$ cat config.mk
export PLATFORM = asap7
export DESIGN_NAME = cscv2_uart_tx
export DESIGN_NICKNAME = d
export VERILOG_FILES = /design/src/rtl/cscv2_uart_pkg.sv /design/src/rtl/cscv2_uart_fifo.sv /design/src/rtl/cscv2_uart_tx.sv
export SDC_FILE = /design/constraint.sdc
export NUM_CORES = 1
export LEC_CHECK = 0
export ABC_AREA = 1
export BUFFER_PORTS_ARGS = -buffer_cell BUFx3_ASAP7_75t_R
export CAP_MARGIN = 0
export CORE_AREA = 1 1 10.4 10.6
export CORNER = BC
export CTS_CLUSTER_DIAMETER = 8
export DETAILED_ROUTE_END_ITERATION = 12
export DIE_AREA = 0 0 11.4 11.6
export PLACE_DENSITY = 0.72
export SLEW_MARGIN = 20
export SYNTH_ARGS = -nofsm -noshare
export SYNTH_HDL_FRONTEND = slang
export SYNTH_SLANG_ARGS = --single-unit
$ cat constraint.sdc
# times in ps, capacitances in fF
create_clock -name clk -period 405 [get_ports clk]
set_input_delay 60.75 -clock clk [delete_from_list [all_inputs] [get_ports clk]]
set_output_delay 60.75 -clock clk [all_outputs]
set_load 10 [all_outputs]
$ cat src/rtl/cscv2_uart_pkg.sv
// Shared types and constants for the CSCv2 UART transmitter.
// The PARITY state is always declared; it is only reached when CSCV2_UART_PARITY_EN is defined.
package cscv2_uart_pkg;

  typedef enum logic [2:0] {
    IDLE   = 3'd0,
    START  = 3'd1,
    DATA   = 3'd2,
    PARITY = 3'd3,
    STOP   = 3'd4
  } uart_state_e;

  localparam logic IDLE_LEVEL  = 1'b1;
  localparam logic START_LEVEL = 1'b0;
  localparam int   DATA_BITS   = 8;

  function automatic logic even_parity(input logic [DATA_BITS-1:0] d);
    return ^d;
  endfunction

endpackage

$ cat src/rtl/cscv2_uart_fifo.sv
// Circular byte buffer with registered occupancy count.
// A push into a full buffer is accepted only when a pop frees a slot on the same edge.
module cscv2_uart_fifo
  import cscv2_uart_pkg::*;
#(
  parameter int FIFO_DEPTH = 4,
  parameter int WIDTH      = DATA_BITS,
  localparam int PTR_W     = $clog2(FIFO_DEPTH),
  localparam int CNT_W     = $clog2(FIFO_DEPTH) + 1
) (
  input  logic             clk,
  input  logic             reset,
  input  logic             push,
  input  logic             pop,
  input  logic [WIDTH-1:0] wdata,
  output logic [WIDTH-1:0] rdata,
  output logic [CNT_W-1:0] count,
  output logic             full,
  output logic             empty
);

  logic [WIDTH-1:0] mem_q [FIFO_DEPTH];
  logic [WIDTH-1:0] mem_d [FIFO_DEPTH];
  logic [PTR_W-1:0] wr_ptr_q, wr_ptr_d;
  logic [PTR_W-1:0] rd_ptr_q, rd_ptr_d;
  logic [CNT_W-1:0] count_q, count_d;
  logic             wr_en_s, rd_en_s;

  assign full    = (count_q == CNT_W'(FIFO_DEPTH));
  assign empty   = (count_q == {CNT_W{1'b0}});
  assign wr_en_s = push & (~full | pop);
  assign rd_en_s = pop & ~empty;
  assign rdata   = mem_q[rd_ptr_q];
  assign count   = count_q;

  // Next pointer, count and storage values.
  always_comb begin
    mem_d    = mem_q;
    wr_ptr_d = wr_ptr_q;
    rd_ptr_d = rd_ptr_q;
    count_d  = count_q;
    if (wr_en_s) begin
      mem_d[wr_ptr_q] = wdata;
      wr_ptr_d        = wr_ptr_q + PTR_W'(1);
    end else begin
      wr_ptr_d = wr_ptr_q;
    end
    if (rd_en_s) begin
      rd_ptr_d = rd_ptr_q + PTR_W'(1);
    end else begin
      rd_ptr_d = rd_ptr_q;
    end
    case ({wr_en_s, rd_en_s})
      2'b10:   count_d = count_q + CNT_W'(1);
      2'b01:   count_d = count_q - CNT_W'(1);
      default: count_d = count_q;
    endcase
  end

  // Buffer state registers.
  always_ff @(posedge clk or negedge reset) begin
    if (!reset) begin
      for (int i = 0; i < FIFO_DEPTH; i++) begin
        mem_q[i] <= {WIDTH{1'b0}};
      end
      wr_ptr_q <= {PTR_W{1'b0}};
      rd_ptr_q <= {PTR_W{1'b0}};
      count_q  <= {CNT_W{1'b0}};
    end else begin
      mem_q    <= mem_d;
      wr_ptr_q <= wr_ptr_d;
      rd_ptr_q <= rd_ptr_d;
      count_q  <= count_d;
    end
  end

endmodule

$ cat src/rtl/cscv2_uart_tx.sv
// UART transmitter for the CSCv2 TX strobe: captures {aval,bval} on each falling strobe and sends 8N1.
// Define CSCV2_UART_PARITY_EN to insert an even-parity bit (8E1).
module cscv2_uart_tx
  import cscv2_uart_pkg::*;
#(
  parameter int CLKS_PER_BIT = 16,
  parameter int FIFO_DEPTH   = 4
) (
  input  logic       clk,
  input  logic       reset,
  input  logic       tx_n,
  input  logic [3:0] aval,
  input  logic [3:0] bval,
  output logic       serial_out,
  output logic       busy,
  output logic       overflow,
  output logic [4:0] fifo_count
);

  localparam int DIV_W = $clog2(CLKS_PER_BIT);
  localparam int CNT_W = $clog2(FIFO_DEPTH) + 1;

  uart_state_e          state_q, state_d;
  logic [DIV_W-1:0]     div_q, div_d;
  logic [2:0]           idx_q, idx_d;
  logic [DATA_BITS-1:0] sh_q, sh_d;
  logic                 tx_q;
  logic                 serial_out_q, serial_out_d;
  logic                 overflow_q, overflow_d;

  logic                 fall_s, pop_s, bit_end_s;
  logic                 full_s, empty_s;
  logic [DATA_BITS-1:0] rdata_s;
  logic [CNT_W-1:0]     count_s;

  assign fall_s    = tx_q & ~tx_n;
  assign bit_end_s = (div_q == DIV_W'(CLKS_PER_BIT - 1));

  cscv2_uart_fifo #(
    .FIFO_DEPTH (FIFO_DEPTH),
    .WIDTH      (DATA_BITS)
  ) u_fifo (
    .clk   (clk),
    .reset (reset),
    .push  (fall_s),
    .pop   (pop_s),
    .wdata ({aval, bval}),
    .rdata (rdata_s),
    .count (count_s),
    .full  (full_s),
    .empty (empty_s)
  );

  // State, datapath and output registers.
  always_ff @(posedge clk or negedge reset) begin
    if (!reset) begin
      state_q      <= IDLE;
      div_q        <= {DIV_W{1'b0}};
      idx_q        <= 3'd0;
      sh_q         <= {DATA_BITS{1'b0}};
      tx_q         <= 1'b1;
      serial_out_q <= IDLE_LEVEL;
      overflow_q   <= 1'b0;
    end else begin
      state_q      <= state_d;
      div_q        <= div_d;
      idx_q        <= idx_d;
      sh_q         <= sh_d;
      tx_q         <= tx_n;
      serial_out_q <= serial_out_d;
      overflow_q   <= overflow_d;
    end
  end

  // Next state, bit divider and bit index.
  always_comb begin
    state_d = state_q;
    div_d   = div_q;
    idx_d   = idx_q;
    sh_d    = sh_q;
    case (state_q)
      IDLE: begin
        if (!empty_s) begin
          state_d = START;
          div_d   = {DIV_W{1'b0}};
          sh_d    = rdata_s;
        end else begin
          state_d = IDLE;
        end
      end
      START: begin
        if (bit_end_s) begin
          state_d = DATA;
          div_d   = {DIV_W{1'b0}};
          idx_d   = 3'd0;
        end else begin
          div_d = div_q + DIV_W'(1);
        end
      end
      DATA: begin
        if (bit_end_s) begin
          div_d = {DIV_W{1'b0}};
          if (idx_q == 3'(DATA_BITS - 1)) begin
`ifdef CSCV2_UART_PARITY_EN
            state_d = PARITY;
`else
            state_d = STOP;
`endif
          end else begin
            idx_d = idx_q + 3'd1;
          end
        end else begin
          div_d = div_q + DIV_W'(1);
        end
      end
      PARITY: begin
`ifdef CSCV2_UART_PARITY_EN
        if (bit_end_s) begin
          state_d = STOP;
          div_d   = {DIV_W{1'b0}};
        end else begin
          div_d = div_q + DIV_W'(1);
        end
`else
        state_d = IDLE;
`endif
      end
      STOP: begin
        if (bit_end_s) begin
          state_d = IDLE;
          div_d   = {DIV_W{1'b0}};
        end else begin
          div_d = div_q + DIV_W'(1);
        end
      end
      default: begin
        state_d = IDLE;
        div_d   = {DIV_W{1'b0}};
      end
    endcase
  end

  // Line level, FIFO pop and sticky overflow.
  always_comb begin
    pop_s      = (state_q == IDLE) & ~empty_s;
    overflow_d = overflow_q | (fall_s & full_s & ~pop_s);
    case (state_q)
      START:   serial_out_d = START_LEVEL;
      DATA:    serial_out_d = sh_q[idx_q];
`ifdef CSCV2_UART_PARITY_EN
      PARITY:  serial_out_d = even_parity(sh_q);
`endif
      default: serial_out_d = IDLE_LEVEL;
    endcase
  end

  assign serial_out = serial_out_q;
  assign overflow   = overflow_q;
  assign busy       = (state_q != IDLE) | ~empty_s;
  assign fifo_count = 5'(count_s);

endmodule
==> results.yml, run 1 <==
outcome:
  outcome: "complete, no violations"
floorplanning:
  die_height_um: 11.60
  pin_count: 19
  fp-row-count: 35
  floorplan.initialDensity: 0.5283
  die_x_um: 11.40
  core-area_um2: 88.28
  die_area_um2: 132.2
global_routing:
  gr-usage-all-layers: 0.07066
  gr-total-overflow: 0
  grt_first_pass_wirelength_um: 1231
  grt_max_degree: 61
  first_global_vias: 2717
power_and_ir_drop:
  p_leak_uw: 0.02668
  power.density_nw_per_um2: 13930
  worst_ir_drop_vdd_uv: 3566
clock_tree:
  cts.htree.levels: 3
  cts-root-buf: "BUFx2_ASAP7_75t_R"
  cts_max_path_buffers: 2
  worst_skew_late_latency_ps: 45
  cts_setup_buffers: 0
  tritoncts: "built"
  clock_sink_count: 60
  postCtsResizedCells: 0
  cts_buffers: 9
  cts_hold_repair.buffers: 0
  worst_setup_hold_path_clk_slew_ps: 24
sta:
  report.final.slew_viol_count: 0
  worst_slew_margin_rel: 0.5629
  clock-skew-final_ps: 4.165
  timing.fmax_mhz: 4068
  final_hold_viol_count: 0
  min_period_over_period: 0.6070
  finalSetupTns_ps: 0
  finalCriticalPeriod_ps: 245.8
  post_route_worst_hold_slack_ps: 11.53
  rsz_0062_raised_after_global_routing: "false"
  worst-slew-pin-transition_ps: 139.9
  setup_viol_count_final: 0
final_layout:
  layout_overhead_on_the_synthesized_area_pct: 12.91
  final_standard_cell_count_with_taps_included_and_fillers_excluded: 451
  layout-drive-gt1-share: 0.1496
  fin_nets: 387
  antenna_cells: 0
  num-fill-cells: 485
route:
  wl_um: 701
  drt.antenna.violating_nets: 0
  detail_route.first_pass.iterations: 3
  drc_violation_count_after_routing: 0
  detailroute.via_count: 2767
  detailedRoute.firstIterationViolations: 65
  wl_per_cell_um: 1.554
  routed_via_density: 6.135
hold_path:
  worst_hold_path.num_cells: 1
  worst_hold_path_type: "input port to register"
  hold_path.startpoint: "tx_n"
setup_path:
  timing.critical_path.arrival_ps: 280
  crit_path_max_cell_delay_ps: 56
  r2r.worst_path.cells: 7
  critical_path.reg2reg.startpoint: "u_fifo.count[1]"
  worstSetupPathType: "register to register"
  crit_path_start: "u_fifo.count[1]"
  end_kind: "register"
  cp_max_fo: 13
  chain_of_cells_forming_the_critical_path: "NAND2x2 -> NOR2x1 -> NOR2x1 -> INVx3 -> NAND2x1 -> NAND2x1 -> XOR2x2"
  critical_path_required_ps: 440
  startpoint_type: "register"
  crit_path_top_delay_cell: "DFFASRHQNx1_ASAP7_75t_R"
synth:
  yosysUniqueCellTypes: 29
  main_combinational_cell_family_by_area_after_synthesis: "compound AO/OA/AOI/OAI gates"
  postSynthCellCount: 304
  synthesis.area_um2: 46.64
  post_synth.cell_area_avg_um2: 0.1534
  synth_compound_gate_area_share: 0.2482
  yosys.area_share.xor_xnor: 0.02751
  synth-seq-area-share: 0.4877
  yosys_warnings: 1
  synth_simple_gate_area_frac: 0.1682
  synth-seq-cells: 60
  synthAdderAreaFrac: 0
place:
  gp_congestion: 0.5353
  place_hpwl_um: 514.8
  port_buffers: 16
  dp_cells: 435
run:
  max-cap-violations: 0
-- placed cells by master, fill, tap and decap left out, types with 2 or more instances in the layout --
cell	count
OAI21x1_ASAP7_75t_R	49
NAND3x1_ASAP7_75t_R	3
INVx3_ASAP7_75t_R	3
AND2x2_ASAP7_75t_R	5
DFFASRHQNx1_ASAP7_75t_R	60
TIEHIx1_ASAP7_75t_R	60
NOR2x1_ASAP7_75t_R	10
NAND2x2_ASAP7_75t_R	3
AOI21x1_ASAP7_75t_R	9
NOR2x2_ASAP7_75t_R	2
TIELOx1_ASAP7_75t_R	2
BUFx3_ASAP7_75t_R	16
XOR2x2_ASAP7_75t_R	8
AO22x1_ASAP7_75t_R	3
BUFx12_ASAP7_75t_R	3
BUFx2_ASAP7_75t_R	10
NAND2x1_ASAP7_75t_R	48
AND3x1_ASAP7_75t_R	6
INVx1_ASAP7_75t_R	27
AO21x1_ASAP7_75t_R	45
-- power breakdown --
| group | total (uW) | leakage (uW) | switching (uW) | internal, uW |
|---|---|---|---|---|
| Sequential | 364 | 0.00702 | 61.3 | 303 |
| Combinational | 191 | 0.0183 | 112 | 78.5 |
| Clock | 178 | 0.00137 | 82.7 | 95.8 |
| Total | 734 | 0.0267 | 256 | 477 |
-- layout make-up --
cell class | count | area, um^2 | area share
well taps | 70 | 2.041 | 0.03876
clock inverters | 2 | 0.1458 | 0.002769
clock buffers | 14 | 1.604 | 0.03045
tie cells | 62 | 2.712 | 0.05149
repair buffers | 16 | 1.400 | 0.02658
inverters | 29 | 1.312 | 0.02492
flip-flops and latches | 60 | 22.74 | 0.4319
multi-input cells | 198 | 20.70 | 0.3931
-- path summary, 6_finish.rpt --
kind / to / slack [ps]
min: tx_q / 12
max in group asynchronous: serial_out / 315
max: u_fifo.count[0] / 159
min reg2reg: u_fifo.mem_q[12] / 38
max reg2reg: u_fifo.count[0] / 159
min in group asynchronous: div_q[1] / 34
-- sequential cells by signal (all words and copies together), names as in the netlist, 2 cells and up --
register / cells
div_q: 4
idx_q: 3
sh_q: 8
state_q: 3
u_fifo.count: 3
u_fifo.mem_q: 32
u_fifo.rd_ptr_q: 2
u_fifo.wr_ptr_q: 2
-- logic make-up after synthesis --
kind of cell              count (synthesis)
AOI/OAI and AO/OA                       109
other                                     2
buffers and inverters                    44
and+or+nand+nor                          81
xor gates and xnor gates                  8
DFF                                      60
-- synthesized netlist by cell type --
library cell              n  area share
AO21x1_ASAP7_75t_R       45       0.084
AO221x1_ASAP7_75t_R       1      0.0031
NOR2x1_ASAP7_75t_R       10       0.019
AO22x1_ASAP7_75t_R        3      0.0084
OAI21x1_ASAP7_75t_R      49        0.12
AND3x1_ASAP7_75t_R        6       0.011
NAND3x2_ASAP7_75t_R       1      0.0063
INVx2_ASAP7_75t_R         1      0.0013
BUFx2_ASAP7_75t_R         7       0.011
NAND2x1_ASAP7_75t_R      48       0.090
AO31x2_ASAP7_75t_R        1      0.0050
BUFx12f_ASAP7_75t_R       2       0.011
OR3x1_ASAP7_75t_R         1      0.0019
NAND2x2_ASAP7_75t_R       3      0.0094
TIEHIx1_ASAP7_75t_R       1     0.00094
TIELOx1_ASAP7_75t_R       1     0.00094
OA21x2_ASAP7_75t_R        1      0.0022
AOI21x1_ASAP7_75t_R       9       0.023
BUFx6f_ASAP7_75t_R        4       0.013
XOR2x2_ASAP7_75t_R        8       0.028
NAND3x1_ASAP7_75t_R       3       0.010
OR3x4_ASAP7_75t_R         1      0.0028
OR2x2_ASAP7_75t_R         1      0.0019
INVx3_ASAP7_75t_R         1      0.0016
BUFx3_ASAP7_75t_R         2      0.0038
AND2x2_ASAP7_75t_R        5      0.0094
NOR2x2_ASAP7_75t_R        2      0.0063
INVx1_ASAP7_75t_R        27       0.025
DFFASRHQNx1_ASAP7_75t_R  60        0.49
-- worst max-delay path: cells and delay by family (launching register included) --
kind	cells	cell delay, ps
XOR/XNOR	1	26
buffers and inverters	1	27
flip-flops	1	56
AND/OR/NAND/NOR	5	124
-- layer usage --
metal  vias up  share of wire  wire length [um]  global-route usage
M1        1077              -                 -                   -
M2        1567           0.39               275              0.1544
M3          99           0.52               362              0.1478
M4          24          0.061                43             0.01892
M5           0          0.029                20             0.02399
M6           0              0                 0                   0
M7           -              0                 0                   0
-- through the flow --
step,utilization,total power (uW),setup slack (ps),area (um^2)
final,0.5965,733.8,159.2,52.66
after global routing,0.5965,759.3,150.3,52.66
after CTS,0.5965,737.3,158.7,52.66
after detailed placement,0.5767,563.8,160.0,50.91
after global placement,0.5767,559.3,162.2,50.91
after floorplan,-,537.1,203.4,49.27
Note: power is estimated with default switching activity, not from simulation.
==> run 2, diff against run 1 <==
clock period = 241 ps   (was 405 ps; I/O delays follow)
==> run 2 against run 1 <==
Net effect: via count up 0.65%; largest power group unchanged; sequential cell count unchanged; clock-buffer cell count unchanged; largest cell class unchanged; critical path type is now register to primary output; clock power up 69%; first-iteration DRC count down 48%.
==> results.yml, run 2 (synthesis results as in run 1) <==
hold_path:
  worst_hold_path_type: "input port to async pin"
sta:
  final_hold_viol_count: 0
  setup_viol_count_final: 0
  timing.fmax_mhz: 4698
  worst_slew_margin_rel: 0.6364
  rsz_0062_raised_after_global_routing: "false"
  clock-skew-final_ps: 4.005
  min_period_over_period: 0.8833
  report.final.slew_viol_count: 0
  worst-slew-pin-transition_ps: 116.4
  finalSetupTns_ps: 0
  post_route_worst_hold_slack_ps: 1.129
  finalCriticalPeriod_ps: 212.9
setup_path:
  r2r.worst_path.cells: 7
  critical_path_required_ps: 205
  critical_path.reg2reg.endpoint: "u_fifo.mem_q[21]"
  cp_max_fo: 5
  crit_path_start: "state_q[0]"
  critical_path.reg2reg.startpoint: "u_fifo.count[1]"
  startpoint_type: "register"
  timing.critical_path.arrival_ps: 177
  worstSetupPathType: "register to primary output"
  setup.reg_to_reg.worst_slack_ps: 33
  end_kind: "primary output"
  worstSetupEndpoint: "busy"
clock_tree:
  cts-root-buf: "BUFx2_ASAP7_75t_R"
  cts_hold_repair.buffers: 2
  cts_setup_buffers: 0
  cts_buffers: 9
  clock_sink_count: 60
  worst_skew_late_latency_ps: 45
  tritoncts: "built"
  cts.htree.levels: 3
  cts_max_path_buffers: 2
  worst_setup_hold_path_clk_slew_ps: 23
  postCtsResizedCells: 0
route:
  drc_violation_count_after_routing: 0
  detailedRoute.firstIterationViolations: 34
  detailroute.via_count: 2785
  wl_per_cell_um: 1.563
  detail_route.first_pass.iterations: 3
  wl_um: 719
  routed_via_density: 6.054
  drt.antenna.violating_nets: 0
global_routing:
  gr-usage-all-layers: 0.07210
  first_global_vias: 2721
  gr-total-overflow: 0
  grt_max_degree: 49
  grt_first_pass_wirelength_um: 1248
run:
  max-cap-violations: 0
floorplanning:
  die_area_um2: 132.2
  fp-row-count: 35
  core-area_um2: 88.28
  die_x_um: 11.40
  floorplan.initialDensity: 0.5283
  die_height_um: 11.60
  pin_count: 19
power_and_ir_drop:
  power.density_nw_per_um2: 23130
  swShare: 0.3499
  worst_ir_drop_vdd_uv: 5126
  p_clk_frac: 0.244
  p_leak_uw: 0.02754
  seq_power_share: 0.496
  net-switching-power_uw: 432.3
  comb_power_share: 0.260
  internal_power_uw: 803.2
final_layout:
  num-fill-cells: 483
  layout-drive-gt1-share: 0.1692
  fin_nets: 396
  utilization: 0.6051
  final_cell_mix: "DFFASRHQNx1_ASAP7_75t_R, TIEHIx1_ASAP7_75t_R, OAI21x1_ASAP7_75t_R"
  seqCellArea_um2: 22.74
  largestRegisters: "u_fifo.mem_q: 32 flops, sh_q: 8 flops, div_q: 4 flops"
  largest_register: "u_fifo.mem_q"
  multi_input_comb_area_um2: 20.70
  largest_reg_flops: 32
  layout_overhead_on_the_synthesized_area_pct: 14.54
  antenna_cells: 0
place:
  gp_congestion: 0.5199
  port_buffers: 16
  place_hpwl_um: 531.3
outcome:
  outcome: "complete, no violations"
## run 2: cell count changes in the layout (fill, tap and decap cells not counted)
cell / previous run / this run
BUFx3_ASAP7_75t_R: 16 / 23
BUFx2_ASAP7_75t_R: 10 / 12
## run 2: power by group through the flow
stage                     Combinational [uW]  Sequential [uW]  Clock [uW]
after floorplan                          291              611           0
after global placement                   316              622           0
after detailed placement                 322              625           0
after CTS                                323              613         303
after global routing                     339              621         314
final                                    321              613         301
## run 2: worst min path at each step
stage          startpoint          endpoint  slack (ps)
6_report            reset          div_q[2]           1
5_1_grt           aval[3]  u_fifo.mem_q[31]           2
4_1_cts           bval[1]   u_fifo.mem_q[9]           4
3_5_place_dp         tx_n              tx_q          37
3_3_place_gp     overflow          overflow          37
2_1_floorplan       reset        serial_out          10
## run 2: layout make-up
cell class,count,area share
tie cells,62,0.05076
flip-flops and latches,60,0.4258
repair buffers,25,0.04039
clock buffers,14,0.03002
clock inverters,2,0.002729
multi-input cells,198,0.3876
well taps,70,0.03821
inverters,29,0.02456
## run 2: critical path, cell delays in order, from the launching register on
cell and delay [ps]:
DFFASRHQNx1_ASAP7_75t_R 62, NAND3x2_ASAP7_75t_R 25, INVx1_ASAP7_75t_R 13, NAND2x1_ASAP7_75t_R 9
BUFx3_ASAP7_75t_R 22
## run 2: metrics by stage
stage	cell area, um^2	worst slack [ps]	cells	power (uW)
3_3_place_gp	51.53	41.47	442	938.7
6_report	53.42	28.12	460	1236
3_5_place_dp	51.53	38.71	442	947.3
5_1_grt	53.42	18.64	460	1274
2_1_floorplan	49.27	39.43	364	902.5
4_1_cts	53.42	26.58	460	1240
## run 2: per-layer routing
metal,GRT usage,vias up,wire length (um)
M7,0,-,0
M6,0,0,0
M5,0.02648,2,23
M4,0.01774,25,35
M3,0.1586,84,394
M2,0.1479,1579,265
M1,-,1095,-
==> run 3, diff against run 2 <==
BUFFER_PORTS_ARGS = not set   (was -buffer_cell BUFx3_ASAP7_75t_R)
DONT_BUFFER_PORTS = 1   (was not set)
PLACE_DENSITY = 0.7   (was 0.72)
==> run 3 against run 2 <==
Net effect: global-route usage fell by 0.095 points; total power fell by 1.4%; fmax fell by 2.2%; sequential share of layout area rose by 0.54 points; first-iteration DRC count rose by 47%; wire length fell by 0.14%; largest cell class unchanged; sequential power barely moved; critical path type unchanged; die area did not move; combinational power barely moved.
==> results.yml, run 3 (synthesis results as in run 1) <==
outcome:
  outcome: "complete, no violations"
clock_tree:
  clock_sink_count: 60
  worst_setup_hold_path_clk_slew_ps: 21
  cts.htree.levels: 3
  worst_skew_late_latency_ps: 44
  tritoncts: "built"
  cts_max_path_buffers: 2
  cts_setup_buffers: 0
  cts_buffers: 9
  cts-root-buf: "BUFx2_ASAP7_75t_R"
setup_path:
  cpLargestDelayFamily: "flip-flops"
  timing.critical_path.arrival_ps: 182
  critical_path_required_ps: 205
  chain_of_cells_forming_the_critical_path: "NAND3x2 -> INVx1 -> NAND2x1"
  end_kind: "primary output"
  worstSetupPathType: "register to primary output"
  startpoint_type: "register"
  cp_max_fo: 5
  crit_path_max_cell_delay_ps: 62
  crit_path_top_delay_cell: "DFFASRHQNx1_ASAP7_75t_R"
  critical_path_buf_inv_count: 1
power_and_ir_drop:
  net-switching-power_uw: 420.0
  p_clk_frac: 0.234
  power.density_nw_per_um2: 23090
  worst_ir_drop_vdd_uv: 4847
  swShare: 0.3448
  p_leak_uw: 0.02659
  comb_power_share: 0.262
  seq_power_share: 0.504
  internal_power_uw: 798.0
sta:
  min_period_over_period: 0.9032
  finalSetupTns_ps: 0
  report.final.slew_viol_count: 0
  final_hold_viol_count: 0
  timing.fmax_mhz: 4594
  rsz_0062_raised_after_global_routing: "false"
  setup_viol_count_final: 0
  worst_slew_margin_rel: 0.3611
  clock-skew-final_ps: 3.241
  finalCriticalPeriod_ps: 217.7
  worst-slew-pin-transition_ps: 204.4
final_layout:
  final_standard_cell_count_with_taps_included_and_fillers_excluded: 454
  layout_overhead_on_the_synthesized_area_pct: 13.10
  largest_register: "u_fifo.mem_q"
  antenna_cells: 0
  largestRegisters: "u_fifo.mem_q: 32 flops, sh_q: 8 flops, div_q: 4 flops"
  num-fill-cells: 494
  largest_reg_flops: 32
  multi_input_comb_area_um2: 20.70
  seqCellArea_um2: 22.74
  fin_nets: 391
  final_cell_mix: "DFFASRHQNx1_ASAP7_75t_R, TIEHIx1_ASAP7_75t_R, OAI21x1_ASAP7_75t_R"
  layout-drive-gt1-share: 0.1563
place:
  port_buffers: 0
  gp_congestion: 0.5275
  place_hpwl_um: 521
  dp_cells: 427
floorplanning:
  die_height_um: 11.60
  pin_count: 19
  fp-row-count: 35
  die_x_um: 11.40
  floorplan.initialDensity: 0.5283
  core-area_um2: 88.28
  die_area_um2: 132.2
hold_path:
  worst_hold_path_type: "input port to register"
route:
  detailedRoute.firstIterationViolations: 50
  drc_violation_count_after_routing: 0
  detail_route.first_pass.iterations: 3
  routed_via_density: 6.090
  detailroute.via_count: 2765
  drt-m2-wl_um: 272
  wl_m3_um: 382
  drt.antenna.violating_nets: 0
  wl_m4_um: 45
  wl_um: 718
  wl_per_cell_um: 1.581
global_routing:
  gr-total-overflow: 0
  first_global_vias: 2657
  grt_max_degree: 61
  gr-usage-all-layers: 0.07114
  grt_first_pass_wirelength_um: 1216
run:
  max-cap-violations: 0
## run 3: cell types whose count changed in the layout (fill, tap and decap cells not counted), sizes merged
cell and change:
INV -2, BUF -4
## run 3: power by group through the flow
| stage | registers (uW) | logic, uW | clock network (uW) |
|---|---|---|---|
| 2_1_floorplan | 611 | 291 | 0 |
| 3_3_place_gp | 623 | 300 | 0 |
| 3_5_place_dp | 625 | 305 | 0 |
| 4_1_cts | 614 | 320 | 288 |
| 5_1_grt | 622 | 336 | 299 |
| 6_report | 614 | 319 | 286 |
## run 3: worst register-to-register path: stages (launching register included)
cell and delay (ps):
DFFASRHQNx1_ASAP7_75t_R 56, NAND2x2_ASAP7_75t_R 18, NOR2x1_ASAP7_75t_R 15, AOI21x1_ASAP7_75t_R 25
AND3x1_ASAP7_75t_R 25, BUFx3_ASAP7_75t_R 27, NAND2x1_ASAP7_75t_R 21, OAI21x1_ASAP7_75t_R 7
## run 3: area by class of cell
type,count,area share
Tie cell,62,0.05141
Clock buffer,15,0.03151
Tap cell,70,0.03870
Sequential cell,60,0.4312
Multi-Input combinational cell,198,0.3925
Timing Repair Buffer,20,0.02985
Inverter,29,0.02488
## run 3: timing repair
item,4_1_cts,5_1_grt
hold buffers,11,1
setup endpoints to repair,0,0
resized for setup,0,0
hold endpoints to repair,94,1
## run 3: through the flow
step / instance area [um^2] / power [uW] / hold WS (ps) / setup WS, ps / util
6_report: 52.75 / 1218 / 8.721 / 23.34 / 0.5975
3_5_place_dp: 50.21 / 929.6 / 21.06 / 38.76 / 0.5688
4_1_cts: 52.68 / 1223 / 0.02301 / 22.84 / 0.5967
5_1_grt: 52.75 / 1256 / 6.352 / 16.39 / 0.5975
2_1_floorplan: 49.27 / 902.5 / 10.36 / 39.43 / -
3_3_place_gp: 50.21 / 922.3 / 21.04 / 41.50 / 0.5688
## run 3: path summary, 6_finish.rpt
kind	start	to	slack (ps)	cells after the start
max	state_q[0]	busy	23	3
min	aval[2]	u_fifo.mem_q[30]	9	3
max reg2reg	u_fifo.count[1]	u_fifo.mem_q[31]	34	7
min reg2reg	u_fifo.mem_q[15]	u_fifo.mem_q[15]	38	1
max in group asynchronous	reset	tx_q	131	1
min in group asynchronous	reset	u_fifo.mem_q[13]	28	1
## run 3: layer usage
layer / up-vias / part of all wire / track usage
M1: 1084 / - / -
M2: 1558 / 0.38 / 0.1509
M3: 103 / 0.53 / 0.1508
M4: 20 / 0.063 / 0.02128
M5: 0 / 0.024 / 0.02430
M6: 0 / 0 / 0
M7: - / 0 / 0
